===== config.mk =====
export PLATFORM = asap7
export DESIGN_NAME = fft_sequencer
export DESIGN_NICKNAME = d
export VERILOG_FILES = /design/src/rtl/fft_sequencer.sv
export SDC_FILE = /design/constraint.sdc
export NUM_CORES = 1
export LEC_CHECK = 0
export BUFFER_PORTS_ARGS = -buffer_cell BUFx2_ASAP7_75t_R
export CELL_PAD_IN_SITES_DETAIL_PLACEMENT = 0
export CELL_PAD_IN_SITES_GLOBAL_PLACEMENT = 1
export CORE_MARGIN = 0.75
export CORE_UTILIZATION = 45
export CORNER = TC
export CTS_CLUSTER_SIZE = 20
export DETAILED_ROUTE_END_ITERATION = 7
export GPL_TIMING_DRIVEN = 0
export MAX_ROUTING_LAYER = M5
export PLACE_DENSITY_LB_ADDON = 0.1
export SKIP_LAST_GASP = 1
export SYNTH_ARGS = -nofsm -noshare
export SYNTH_HDL_FRONTEND = slang
export SYNTH_SLANG_ARGS = --single-unit
export TNS_END_PERCENT = 1

===== constraint.sdc =====
# times in ps, capacitances in fF
create_clock -name clk -period 560 [get_ports clk]
set_clock_uncertainty 20 [all_clocks]
set_input_delay 28 -clock clk [delete_from_list [all_inputs] [get_ports clk]]
set_output_delay 28 -clock clk [all_outputs]
set_load 3 [all_outputs]

===== src/rtl/fft_sequencer.sv =====
// fft_sequencer: captures one audio frame, streams it into an fft core, and forwards the results.
// Define FFT_SEQ_OVERRUN_CNT_EN to count dropped samples on the overrun port.
module fft_sequencer #(
    parameter int width = 16,
    parameter int N_2   = 5
) (
    input  logic               clk,
    input  logic               reset,
    input  logic               run,
    input  logic               sample_valid,
    input  logic [width-1:0]   sample,
    output logic               fft_load,
    output logic [width-1:0]   fft_rd,
    output logic               fft_start,
    input  logic               fft_done,
    input  logic [2*width-1:0] fft_wd,
    output logic               out_valid,
    output logic [2*width-1:0] out_data,
    output logic [N_2-1:0]     out_idx,
    output logic               out_last,
    output logic               busy,
    output logic [7:0]         overrun
);

    localparam int N = 1 << N_2;
    localparam logic [N_2:0] C_LAST = {1'b0, {N_2{1'b1}}};

    typedef enum logic [2:0] {
        S_FILL,
        S_LOAD,
        S_START,
        S_WAIT,
        S_UNLOAD
    } state_t;

    state_t r_state;
    state_t w_next;

    logic [width-1:0] r_buf [N];
    logic [N_2:0]     r_wptr;
    logic [N_2-1:0]   r_rptr;
    logic [N_2:0]     r_ucnt;

    logic w_write;
    logic w_fill_done;
    logic w_rlast;
    logic w_ulast;
    logic w_cap;
    logic w_to_fill;

    assign w_write     = (r_state == S_FILL) && run && sample_valid;
    assign w_fill_done = w_write && (r_wptr == C_LAST);
    assign w_rlast     = (r_rptr == '1);
    assign w_ulast     = (r_ucnt == C_LAST);

    // A run drop while waiting wins over a coinciding first result word.
    assign w_cap = fft_done &&
                   (((r_state == S_WAIT) && run) ||
                    (r_state == S_UNLOAD));

    assign w_to_fill = (r_state != S_FILL) && (w_next == S_FILL);

    always_comb begin
        w_next = r_state;
        unique case (r_state)
            S_FILL: begin
                if (w_fill_done) begin
                    w_next = S_LOAD;
                end
            end
            S_LOAD: begin
                if (w_rlast) begin
                    w_next = S_START;
                end
            end
            S_START: begin
                w_next = S_WAIT;
            end
            S_WAIT: begin
                if (fft_done) begin
                    w_next = S_UNLOAD;
                end
            end
            S_UNLOAD: begin
                if (!fft_done || w_ulast) begin
                    w_next = S_FILL;
                end
            end
            default: begin
                w_next = S_FILL;
            end
        endcase
        // An unload in progress always drains its frame first.
        if (!run && (r_state != S_UNLOAD)) begin
            w_next = S_FILL;
        end
    end

    always_ff @(posedge clk or negedge reset) begin
        if (!reset) begin
            r_state <= S_FILL;
        end else begin
            r_state <= w_next;
        end
    end

    always_ff @(posedge clk) begin
        if (w_write) begin
            r_buf[r_wptr[N_2-1:0]] <= sample;
        end
    end

    always_ff @(posedge clk or negedge reset) begin
        if (!reset) begin
            r_wptr <= '0;
        end else if (w_to_fill || !run) begin
            r_wptr <= '0;
        end else if (w_write) begin
            r_wptr <= r_wptr + 1'b1;
        end
    end

    always_ff @(posedge clk or negedge reset) begin
        if (!reset) begin
            r_rptr <= '0;
        end else if ((r_state == S_LOAD) && (w_next == S_LOAD)) begin
            r_rptr <= r_rptr + 1'b1;
        end else begin
            r_rptr <= '0;
        end
    end

    always_ff @(posedge clk or negedge reset) begin
        if (!reset) begin
            r_ucnt    <= '0;
            out_valid <= 1'b0;
            out_last  <= 1'b0;
            out_data  <= '0;
            out_idx   <= '0;
        end else begin
            out_valid <= w_cap;
            out_last  <= w_cap && w_ulast;
            if (w_cap) begin
                r_ucnt   <= r_ucnt + 1'b1;
                out_data <= fft_wd;
                out_idx  <= r_ucnt[N_2-1:0];
            end else begin
                r_ucnt <= '0;
            end
        end
    end

    assign fft_load  = (r_state == S_LOAD);
    assign fft_start = (r_state == S_START);
    assign busy      = (r_state != S_FILL);
    assign fft_rd    = fft_load ? r_buf[r_rptr] : '0;

`ifdef FFT_SEQ_OVERRUN_CNT_EN
    logic [7:0] r_ovr;
    logic       w_drop;

    assign w_drop = sample_valid && !w_write;

    always_ff @(posedge clk or negedge reset) begin
        if (!reset) begin
            r_ovr <= '0;
        end else if (w_drop && (r_ovr != 8'hFF)) begin
            r_ovr <= r_ovr + 1'b1;
        end
    end

    assign overrun = r_ovr;
`else
    assign overrun = 8'd0;
`endif

endmodule


## After elaboration in Yosys (flattened, before gate mapping)

Memory sizes are Yosys's and may differ from the RTL's.
Cells that the tools add are included.
W data, S select, Z words.

- Memory bits (writable): 512
- Output and inout port bits: 66
- Input bits: 53
- Memories: 1
- Flip-flop bits (word level): 59
- Word-level logic and storage cells: 52

- Reduce and logical (&&, ||, !) cells: 18
- Equality and inequality tests: 9
- Muxes and demuxes: 13
- Add/sub/neg operators: 3

Memory list:

| name | depth | width | rd ports | clocked after Yosys merged registers in | wr ports | RTL line | text |
|---|---|---|---|---|---|---|---|
| r_buf | 32 | 16 | 1 | 0 | 1 | 39 | `logic [width-1:0] r_buf [N];` |

Operators by type and width:

| kind | number |
|---|---|
| $mux W6 | 3 |
| $mux W16 | 1 |
| $mux W3 | 5 |
| $pmux W3 S5 | 1 |
| $add A6 B1 Y6 const B | 2 |
| $eq A6 B5 Y1 const B | 2 |
| $logic_and A1 B1 Y1 | 9 |
| $eq A3 B1 Y1 const B | 2 |
| $eq A3 B2 Y1 const B | 2 |
| $logic_not A3 Y1 | 2 |
| $add A5 B1 Y5 const B | 1 |
| $eq A5 B5 Y1 const B | 1 |
| $mux W5 | 1 |
| $eq A3 B3 Y1 const B | 1 |
| $logic_or A1 B1 Y1 | 3 |
| $ne A3 B3 Y1 const B | 1 |
| $reduce_bool A3 Y1 | 1 |
| $logic_not A1 Y1 | 2 |
| $mux W1 | 2 |
| $reduce_bool A2 Y1 | 1 |

## Depth between registers and ports, before layout

Gate-level depths: netlist of run 1.

- Depth after elaboration: 11
- Gate-level depth with buffers: 9
- Mapped depth without buffers: 6

## Least setup slack after synthesis of run 1

Ideal clock, no wire load.

- Path type: reg2reg
- From: register r_state[1]
- To: memory r_buf[19][3]
- Arrival time: 302.0 ps
- Setup slack: 220.1 ps
- Cell stages (with the launch flop): 9
- Required time: 522.0 ps
- Library setup time: 18.0 ps
- Path buffers: 3
- Period minus slack after synthesis: 339.9 ps
- Path through: DFFASRHQNx1 BUFx6f AND5x2 NAND2x2 BUFx6f OR4x2 BUFx6f NAND2x1 OA21x2

- Longest elaborated chain between the ends: 5

RTL lines:

| what | RTL line | text |
|---|---|---|
| from (decl) | 36 | `state_t r_state;` |
| from (signal assigned) | 103 | `r_state <= w_next;` |
| $logic_not A3 Y1 | 51 | `assign w_write = (r_state == S_FILL) && run && sample_valid;` |
| $logic_and A1 B1 Y1 (2 in series) | 51 |  |
| $mux W1 | 108 | `if (w_write) begin` |
| $mux W1 (implied by the code) | 109 | `r_buf[r_wptr[N_2-1:0]] <= sample;` |
| to (decl) | 39 |  |

Every way passes these cells.

## Final worst setup path of run 1

- From: register r_rptr[1]
- To: output port fft_rd[5]

- Longest elaborated chain between the ends: 2

RTL lines:

| what | RTL line | text |
|---|---|---|
| from (decl) | 41 | `logic [N_2-1:0] r_rptr;` |
| from (signal assigned) | 127 | `r_rptr <= r_rptr + 1'b1;` |
| $mem_v2 Z32 W16 | n/a |  |
| $mux W16 | 156 | `assign fft_rd = fft_load ? r_buf[r_rptr] : '0;` |
| to (decl) | 13 | `output logic [width-1:0] fft_rd,` |

Every way passes these cells.

==> results of run 1 <==
## flip-flops by register name, indices dropped and copies added (netlist names)
register   count
out_idx        5
out_last       1
r_state        3
r_wptr         6
out_data      32
r_buf        512
r_rptr         5
out_valid      1
r_ucnt         6
## how the worst max path moves through the flow
stage	startpoint	to	slack [ps]	cells after the start
finish	r_rptr[1]$_DFF_PN0_	fft_rd[5]	17	8
global route	r_rptr[1]$_DFF_PN0_	fft_rd[10]	10	8
CTS	r_rptr[1]$_DFF_PN0_	fft_rd[10]	26	8
detailed placement	r_rptr[1]$_DFF_PN0_	fft_rd[10]	131	8
global placement	r_rptr[1]$_DFF_PN0_	fft_rd[10]	131	8
floorplan	r_state[1]$_DFF_PN0_	r_buf[19][3]$_DFFE_PP_	220	8
## layout make-up
type | instances | area (um^2)
Fill cell | 4412 | 420
Multi-Input combinational cell | 1956 | 184
Sequential cell | 571 | 172
Timing Repair Buffer | 328 | 24.0
Buffer | 274 | 21.0
Clock buffer | 52 | 12.6
Inverter | 234 | 10.2
Tap cell | 271 | 7.90
Tie cell | 67 | 2.93
Clock inverter | 3 | 0.219
## stage by stage
stage          utilization  worst slack [ps]  instance area [um^2]  hold WS [ps]
3_3_place_gp         0.475               131                   406          38.2
5_1_grt              0.509              10.1                   435          2.67
3_5_place_dp         0.475               131                   406          39.4
2_1_floorplan            -               220                   390         -13.2
4_1_cts              0.509              25.9                   435          2.30
6_report             0.509              17.2                   435          7.27
## power by group
group	internal (mW)	switching, mW
Sequential	1.20	0.0217
Clock	0.466	0.429
Combinational	0.0816	0.0752
Total	1.75	0.526
## timing repair
item | 4_1_cts | 5_1_grt
endpoints found under the setup margin | 0 | 0
hold buffers | 219 | 0
endpoints found under the hold margin | 574 | 0
## kinds of logic (layout without fill, tap and decap cells)
| group | after synthesis | after routing | share of synthesized area |
|---|---|---|---|
| simple gates | 1048 | 1048 | 0.239 |
| compound gates | 902 | 902 | 0.235 |
| flops | 571 | 571 | 0.443 |
| buf+inv | 508 | 891 | 0.0807 |
| xor+xnor | 6 | 6 | 0.00248 |
| other cells | 2 | 67 | 0.000226 |
## critical path, cell delays in order (launching register included)
cell and delay (ps):
DFFASRHQNx1 55, BUFx2 36, BUFx2 48, NOR2x1 52, BUFx2 58, AOI22x1 34
AND4x1 46, OA33x2 34, BUFx2 25
## layer usage
| metal | track usage | wire length [um] | vias to the layer above |
|---|---|---|---|
| M4 | 0.0348 | 1180 | 177 |
| M2 | 0.346 | 4650 | 16467 |
| M3 | 0.299 | 5730 | 1920 |
| M1 | - | - | 10787 |
| M6 | - | 0 | 0 |
| M7 | - | 0 | - |
| M5 | 0.0229 | 260 | 0 |
## cell usage in the layout, fill, tap and decap left out, types with 75 or more instances in the layout
master,instances
INVx1,234
OA211x2,179
AND3x1,85
BUFx2,556
NOR2x1,266
NAND2x1,493
AND2x2,76
AO21x1,391
OA21x2,275
DFFHQNx1,512
OR3x1,75
==> results.json, run 1 <==
{
  "insertion_delay_ps": 96,
  "synth_top_cell_by_area": "DFFHQNx1",
  "drv_cap": 0,
  "yosysTopAreaCellShare": 0.385,
  "rrSetupSlack_ps": 171,
  "critPathCaptureType": "primary output",
  "grt_max_degree": 33,
  "clock_path_buffers": 3,
  "synthTopCellsByArea": "DFFHQNx1, NAND2x1, AO21x1, OA21x2, NOR2x1",
  "slew_violations": 0,
  "holdPathStages": 6,
  "core_area_um2": 855,
  "yosysSeqAreaShare": 0.443,
  "setup_viol": 0,
  "cp.required_ps": 512,
  "antenna_left": 0,
  "hold_viol": 0,
  "ys_warn_count": 1,
  "min_from": "run",
  "timing.final.crit_period_ps": 543,
  "vdd_drop_max_uv": 3780,
  "cts_setup_buffers": 0,
  "synthArstFlopShare": 0.103,
  "overflow": 0,
  "die_w_um": 30.8,
  "drive_above_1_share": 0.354,
  "rows": 108,
  "wire_per_inst_um": 3.15,
  "power_mw": 2.27,
  "portBuffers": 109,
  "ys_types": 34,
  "fin_setup_tns_ps": 0,
  "cts_made_buffers": 35,
  "initial_core_util": 0.453,
  "synth-main-ff-cell": "DFFHQNx1",
  "clk_pin_slew_worst_paths_ps": 17,
  "r2r_cells": 8,
  "reg2reg_from": "r_state[1]$_DFF_PN0_",
  "period_share": 0.969,
  "die-height_um": 30.8,
  "area_delta_synth_final_pct": 12.3,
  "critPathMaxFanout": 10,
  "drc_errors": 0,
  "powerDensity_nw_per_um2": 5220,
  "path_class": "reg2out",
  "max-slew-margin-rel": 0.563,
  "num_io_pins": 119,
  "grt_pass1_vias": 25710,
  "placed_cells": 3482,
  "run_status": "finished clean",
  "synth_most_common_cell": "DFFHQNx1",
  "synth_commonest_cells": "DFFHQNx1, NAND2x1, AO21x1, OA21x2, NOR2x1",
  "fin_cells": 3756,
  "syn_inst": 3037,
  "startpoint_type": "flip-flop",
  "die_area_um2": 951,
  "num_antenna_cells": 0,
  "timing.fmax_mhz": 1840,
  "dp_hpwl_um": 8630,
  "leakage_nw": 454,
  "cts_root_buf": "BUFx8",
  "worst_pin_slew_ps": 140,
  "htreeDepth": 2,
  "min_to": "r_wptr[5]$_DFFE_PN0P_",
  "fin_nets": 3520,
  "rsz0062_at_grt": "false",
  "min_path_type": "in2reg",
  "drt_iter0_markers": 656,
  "grt_pass1_wl_um": 16600,
  "synth_area_um2": 387,
  "synth_area_per_cell_um2": 0.128,
  "viasPerCell": 7.81,
  "clock_sinks": 571,
  "dr.pass1.iters": 5,
  "gp_congestion": 0.710,
  "ys_ff_latch": 571,
  "wirelength_um": 11800,
  "vias": 29351,
  "arrival_ps": 495,
  "grt_usage": 0.189,
  "timing.rr.end": "r_buf[5][7]$_DFFE_PP_",
  "cts_tree": "done"
}
(Power assumes the default switching activity.)
==> run 2: changes to the inputs <==
Settings changed: RECOVER_POWER from default to 100.
==> run 2 against run 1 <==
Effect of this change: global-route usage is the same; via count grew 0.88%; sequential power is essentially flat; cell area shrank 0.32%; combinational power is essentially flat; utilization shrank 0.16 points; die area is the same; non-clock buffer count is the same; critical endpoint unchanged.
==> results.json, run 2 (same netlist as run 1, synthesis figures left out) <==
{
  "period_share": 0.977,
  "die-height_um": 30.8,
  "wirelength_um": 11900,
  "slew_violations": 0,
  "wire_per_inst_um": 3.15,
  "insertion_delay_ps": 96,
  "path_class": "reg2out",
  "cts_setup_buffers": 0,
  "grt_pass1_wl_um": 16600,
  "vdd_drop_max_uv": 3770,
  "area_delta_synth_final_pct": 11.9,
  "n_fill_cell": 4442,
  "htreeDepth": 2,
  "vias": 29608,
  "path_cells": "BUFx2 -> BUFx2 -> NOR2x1 -> BUFx2 -> AOI22x1 -> AND4x1 -> OA33x2 -> BUFx2",
  "drc_errors": 0,
  "fin_nets": 3520,
  "power.share.switching": 0.231,
  "grt_pass1_vias": 25710,
  "cts_made_buffers": 35,
  "initial_core_util": 0.453,
  "intPower_mw": 1.74,
  "finalInstanceArea_um2": 434,
  "setup_viol": 0,
  "dr.pass1.iters": 4,
  "grt_usage": 0.189,
  "gp_congestion": 0.710,
  "leakage_nw": 449,
  "min_from": "run",
  "pre_cts_ws_ps": 131,
  "arrival_ps": 499,
  "holdBufCountCts": 219,
  "timing.final.crit_period_ps": 547,
  "cts_root_buf": "BUFx8",
  "critPathMaxStageDelay_ps": 58,
  "antenna_left": 0,
  "cp.required_ps": 512,
  "clock_sinks": 571,
  "setup_ws_ps": 12.9,
  "clk_pin_slew_worst_paths_ps": 18,
  "core_area_um2": 855,
  "cp_top_family": "buffers and inverters",
  "critPathSlowestCell": "BUFx2",
  "min_to": "r_wptr[0]$_DFFE_PN0P_",
  "r2r_cells": 8,
  "holdPathStages": 6,
  "switchingPower_mw": 0.525,
  "reg2reg_from": "r_state[1]$_DFF_PN0_",
  "timing.fmax_mhz": 1830,
  "hold_viol": 0,
  "worst_pin_slew_ps": 145,
  "cts_tree": "done",
  "rrSetupSlack_ps": 114,
  "run_status": "finished clean",
  "critPathCaptureType": "primary output",
  "critPathMaxFanout": 10,
  "timing.rr.end": "r_buf[10][4]$_DFFE_PP_",
  "overflow": 0,
  "path_common_cell": "BUFx2",
  "critical_path_buf_inv_count": 4,
  "clockPowerShare": 0.394,
  "num_antenna_cells": 0,
  "grt_max_degree": 33,
  "drive_above_1_share": 0.352,
  "fin_cells": 3756,
  "seq_power_share": 0.537,
  "comb_power_share": 0.069,
  "num_io_pins": 119,
  "place_area_um2": 406,
  "min_path_type": "in2reg",
  "placed_cells": 3482,
  "dp_hpwl_um": 8630,
  "drv_cap": 0,
  "final_common_cell": "BUFx2",
  "max-slew-margin-rel": 0.547,
  "clock_path_buffers": 3,
  "viasPerCell": 7.88,
  "rsz0062_at_grt": "false",
  "startpoint_type": "flip-flop",
  "rows": 108,
  "largest_register_ffs": 512,
  "final_util": 0.507,
  "die_area_um2": 951,
  "die_w_um": 30.8,
  "powerDensity_nw_per_um2": 5240,
  "final_cell_mix": "BUFx2, DFFHQNx1, NAND2x1",
  "drt_iter0_markers": 681,
  "portBuffers": 109,
  "fin_setup_tns_ps": 0
}
[run 2: cell types whose count changed in the layout (fill, tap and decap cells not counted)]
cell     previous run  this run
AND3x1             85        88
AND3x2              3         0
AND5x1              0         1
AND5x2              1         0
BUFx2             556       609
BUFx3              50         2
BUFx6f              4         0
BUFx8               6         5
NAND2x1           493       494
NAND2x2             1         0
OR4x1               7         8
OR4x2               1         0
[run 2: cell type report]
class	count	area, um^2	area share
multi-input combinational	1956	184	0.424
sequential	571	172	0.396
timing repair buffer	328	23.9	0.0552
buffer	274	20.0	0.0462
clock buffer	52	12.6	0.0291
inverter	234	10.2	0.0236
tap	271	7.90	0.0182
tie	67	2.93	0.00676
clock inverter	3	0.219	0.000504
[run 2: power by group through the flow]
stage | logic, mW | clock network (mW) | registers (mW)
after detailed placement | 0.137 | 0 | 1.25
final | 0.156 | 0.894 | 1.22
after CTS | 0.155 | 0.897 | 1.22
after global placement | 0.137 | 0 | 1.25
after global routing | 0.163 | 0.931 | 1.22
after floorplan | 0.107 | 0 | 1.25
[run 2: worst reg2reg max path: cells and delay by family (launching register included)]
kind | cells | stage delay [ps]
AO/OA/AOI/OAI | 1 | 24
buffers and inverters | 3 | 133
flip-flops | 1 | 59
AND/OR/NAND/NOR | 4 | 191
[run 2: routing by layer]
layer	routed length, um	track usage	part of all wire	vias to the layer above
M7	0	-	0	-
M6	0	-	0	0
M5	257	0.0229	0.022	0
M4	1220	0.0348	0.10	154
M3	5740	0.299	0.48	1963
M2	4640	0.346	0.39	16704
M1	-	-	-	10787
[run 2: how the worst max path moves through the flow]
stage                         start                endpoint  slack, ps  cells after the start
3_3_place_gp    r_rptr[1]$_DFF_PN0_              fft_rd[10]        131                      8
3_5_place_dp    r_rptr[1]$_DFF_PN0_              fft_rd[10]        131                      8
2_1_floorplan  r_state[1]$_DFF_PN0_  r_buf[19][3]$_DFFE_PP_        220                      8
5_1_grt         r_rptr[1]$_DFF_PN0_              fft_rd[10]         10                      8
6_report        r_rptr[1]$_DFF_PN0_               fft_rd[5]         13                      8
4_1_cts         r_rptr[1]$_DFF_PN0_              fft_rd[10]         26                      8
[run 2: stage by stage]
step / hold WS, ps / total power, mW
6_report: 6.60 / 2.27
2_1_floorplan: -13.2 / 1.36
5_1_grt: 1.89 / 2.31
3_3_place_gp: 38.2 / 1.39
3_5_place_dp: 39.4 / 1.39
4_1_cts: 2.30 / 2.27
==> run 3: changes to the inputs <==
==> constraint.sdc (replaced) <==
# times in ps, capacitances in fF
create_clock -name clk -period 560 [get_ports clk]
set_clock_uncertainty 20 [all_clocks]
set_input_delay 112 -clock clk [delete_from_list [all_inputs] [get_ports clk]]
set_output_delay 112 -clock clk [all_outputs]
set_load 3 [all_outputs]
==> run 3 against run 2 <==
Effect of this change: the flow now finishes with violations (setup timing); combinational power is 11% lower; flip-flop and latch count stayed put; cell area is 2.3% lower; maximum frequency is 4.0% lower; clock-buffer cell count stayed put; non-clock buffer count is 210 lower; register-to-register slack better by 4 ps; critical path depth is 1 higher; global-route usage is 0.31 points lower; final cell count is 5.6% lower.
==> results.json, run 3 (same netlist as run 1, synthesis figures left out) <==
{
  "cts_made_buffers": 35,
  "wire_per_inst_um": 3.28,
  "htreeDepth": 2,
  "critPathMaxStageDelay_ps": 64,
  "cts_tree": "done",
  "antenna_left": 0,
  "cp_top_family": "buffers and inverters",
  "hold_viol": 0,
  "num_io_pins": 119,
  "wirelength_um": 11600,
  "run_status": "finished, violations left",
  "path_cells": "BUFx3 -> BUFx3 -> BUFx6f -> NAND2x1 -> OA211x2 -> OR3x1 -> AND3x1 -> OA33x2 -> BUFx2",
  "grt_pass1_wl_um": 16300,
  "fin_setup_tns_ps": -68.7,
  "slew_violations": 0,
  "critical_path_buf_inv_count": 4,
  "startpoint_type": "flip-flop",
  "cts_root_buf": "BUFx8",
  "path_class": "reg2out",
  "drv_cap": 0,
  "min_path_type": "in2reg",
  "intPower_mw": 1.73,
  "rsz0062_at_grt": "true",
  "final_cell_mix": "DFFHQNx1, NAND2x1, AO21x1",
  "max-slew-margin-rel": 0.155,
  "num_antenna_cells": 0,
  "register_area_um2": 172,
  "clock_sinks": 571,
  "violations": "setup timing",
  "arrival_ps": 438,
  "portBuffers": 109,
  "power_mw": 2.25,
  "period_share": 1.02,
  "setup_viol": 16,
  "vias": 28636,
  "setup_ws_ps": -9.75,
  "grt_pass1_vias": 24832,
  "fin_nets": 3310,
  "dr.pass1.iters": 6,
  "grt_usage": 0.185,
  "grt_max_degree": 60,
  "dp_hpwl_um": 8630,
  "drt_iter0_markers": 609,
  "overflow": 0,
  "clock_path_buffers": 3,
  "drc_errors": 0,
  "insertion_delay_ps": 95,
  "placed_cells": 3482,
  "largest_register_ffs": 512,
  "clk_pin_slew_worst_paths_ps": 18,
  "viasPerCell": 8.08,
  "core_area_um2": 855,
  "worst_pin_slew_ps": 270,
  "timing.fmax_mhz": 1760,
  "clockPowerShare": 0.397,
  "final_util": 0.495,
  "cp.required_ps": 428,
  "finalInstanceArea_um2": 423,
  "leakage_nw": 449,
  "drive_above_1_share": 0.314,
  "die_area_um2": 951,
  "place_area_um2": 406,
  "final_common_cell": "DFFHQNx1",
  "comb_power_share": 0.062,
  "n_fill_cell": 4542,
  "holdBufCountCts": 0,
  "area_delta_synth_final_pct": 9.32,
  "switchingPower_mw": 0.520,
  "critPathCaptureType": "primary output",
  "critPathSlowestCell": "DFFASRHQNx1",
  "gp_congestion": 0.710,
  "path_common_cell": "BUFx3",
  "powerDensity_nw_per_um2": 5320,
  "power.share.switching": 0.231,
  "vdd_drop_max_uv": 3770,
  "die-height_um": 30.8,
  "die_w_um": 30.8,
  "fin_cells": 3546,
  "rows": 108,
  "timing.final.crit_period_ps": 570,
  "seq_power_share": 0.542,
  "multi_input_area_um2": 184,
  "initial_core_util": 0.453,
  "critPathMaxFanout": 10
}
run 3: cell count changes in the layout (fill, tap and decap cells not counted), moves of 4 or more:
cell,previous run,this run
BUFx12f,0,12
BUFx2,609,320
BUFx3,2,34
BUFx4f,3,17
BUFx6f,0,22
INVx1,234,230
INVx2,0,4
run 3: layout make-up:
cell class              instances  area share
repair buffers                118      0.0219
plain buffers                 274      0.0574
clock buffers                  52      0.0298
multi-input cells            1956       0.435
clock inverters                 3    0.000516
flip-flops and latches        571       0.405
well taps                     271      0.0187
inverters                     234      0.0243
tie cells                      67     0.00692
run 3: what timing repair did:
item,4_1_cts,5_1_grt
setup buffers,4,0
hold endpoints to repair,0,0
pin swaps,19,2
endpoints found under the setup margin,16,16
resized for setup,172,1
cloned,5,0
run 3: power groups by stage:
stage	logic (mW)	registers [mW]	clock network [mW]
final	0.139	1.22	0.893
after global routing	0.145	1.22	0.930
after CTS	0.138	1.22	0.897
after detailed placement	0.137	1.25	0
after global placement	0.137	1.25	0
after floorplan	0.107	1.25	0
run 3: worst paths after layout:
kind	from	end	slack, ps	cells after the start
min in group asynchronous	reset	out_data[28]$_DFFE_PN0P_	46	1
worst max-delay path	r_rptr[1]$_DFF_PN0_	fft_rd[14]	-10	9
worst max register to register	r_state[0]$_DFF_PN0_	r_buf[10][4]$_DFFE_PP_	118	8
max in group asynchronous	reset	r_rptr[3]$_DFF_PN0_	410	1
worst min register to register	out_idx[0]$_DFFE_PN0P_	out_idx[0]$_DFFE_PN0P_	39	1
worst min-delay path	sample[5]	r_buf[5][5]$_DFFE_PP_	25	2
run 3: metrics by stage:
| step | worst slack, ps | hold slack (ps) |
|---|---|---|
| floorplan | 137 | 36.2 |
| global placement | 46.9 | 38.2 |
| detailed placement | 47.4 | 39.4 |
| CTS | -2.74 | 22.0 |
| global route | -15.8 | 18.8 |
| finish | -9.75 | 25.1 |
run 3: metal layers:
metal | GRT usage | wire length (um) | vias to the layer above
M7 | - | 0 | -
M6 | - | 0 | 0
M5 | 0.0258 | 291 | 0
M4 | 0.0337 | 1150 | 172
M3 | 0.290 | 5550 | 1969
M2 | 0.344 | 4650 | 16128
M1 | - | - | 10367
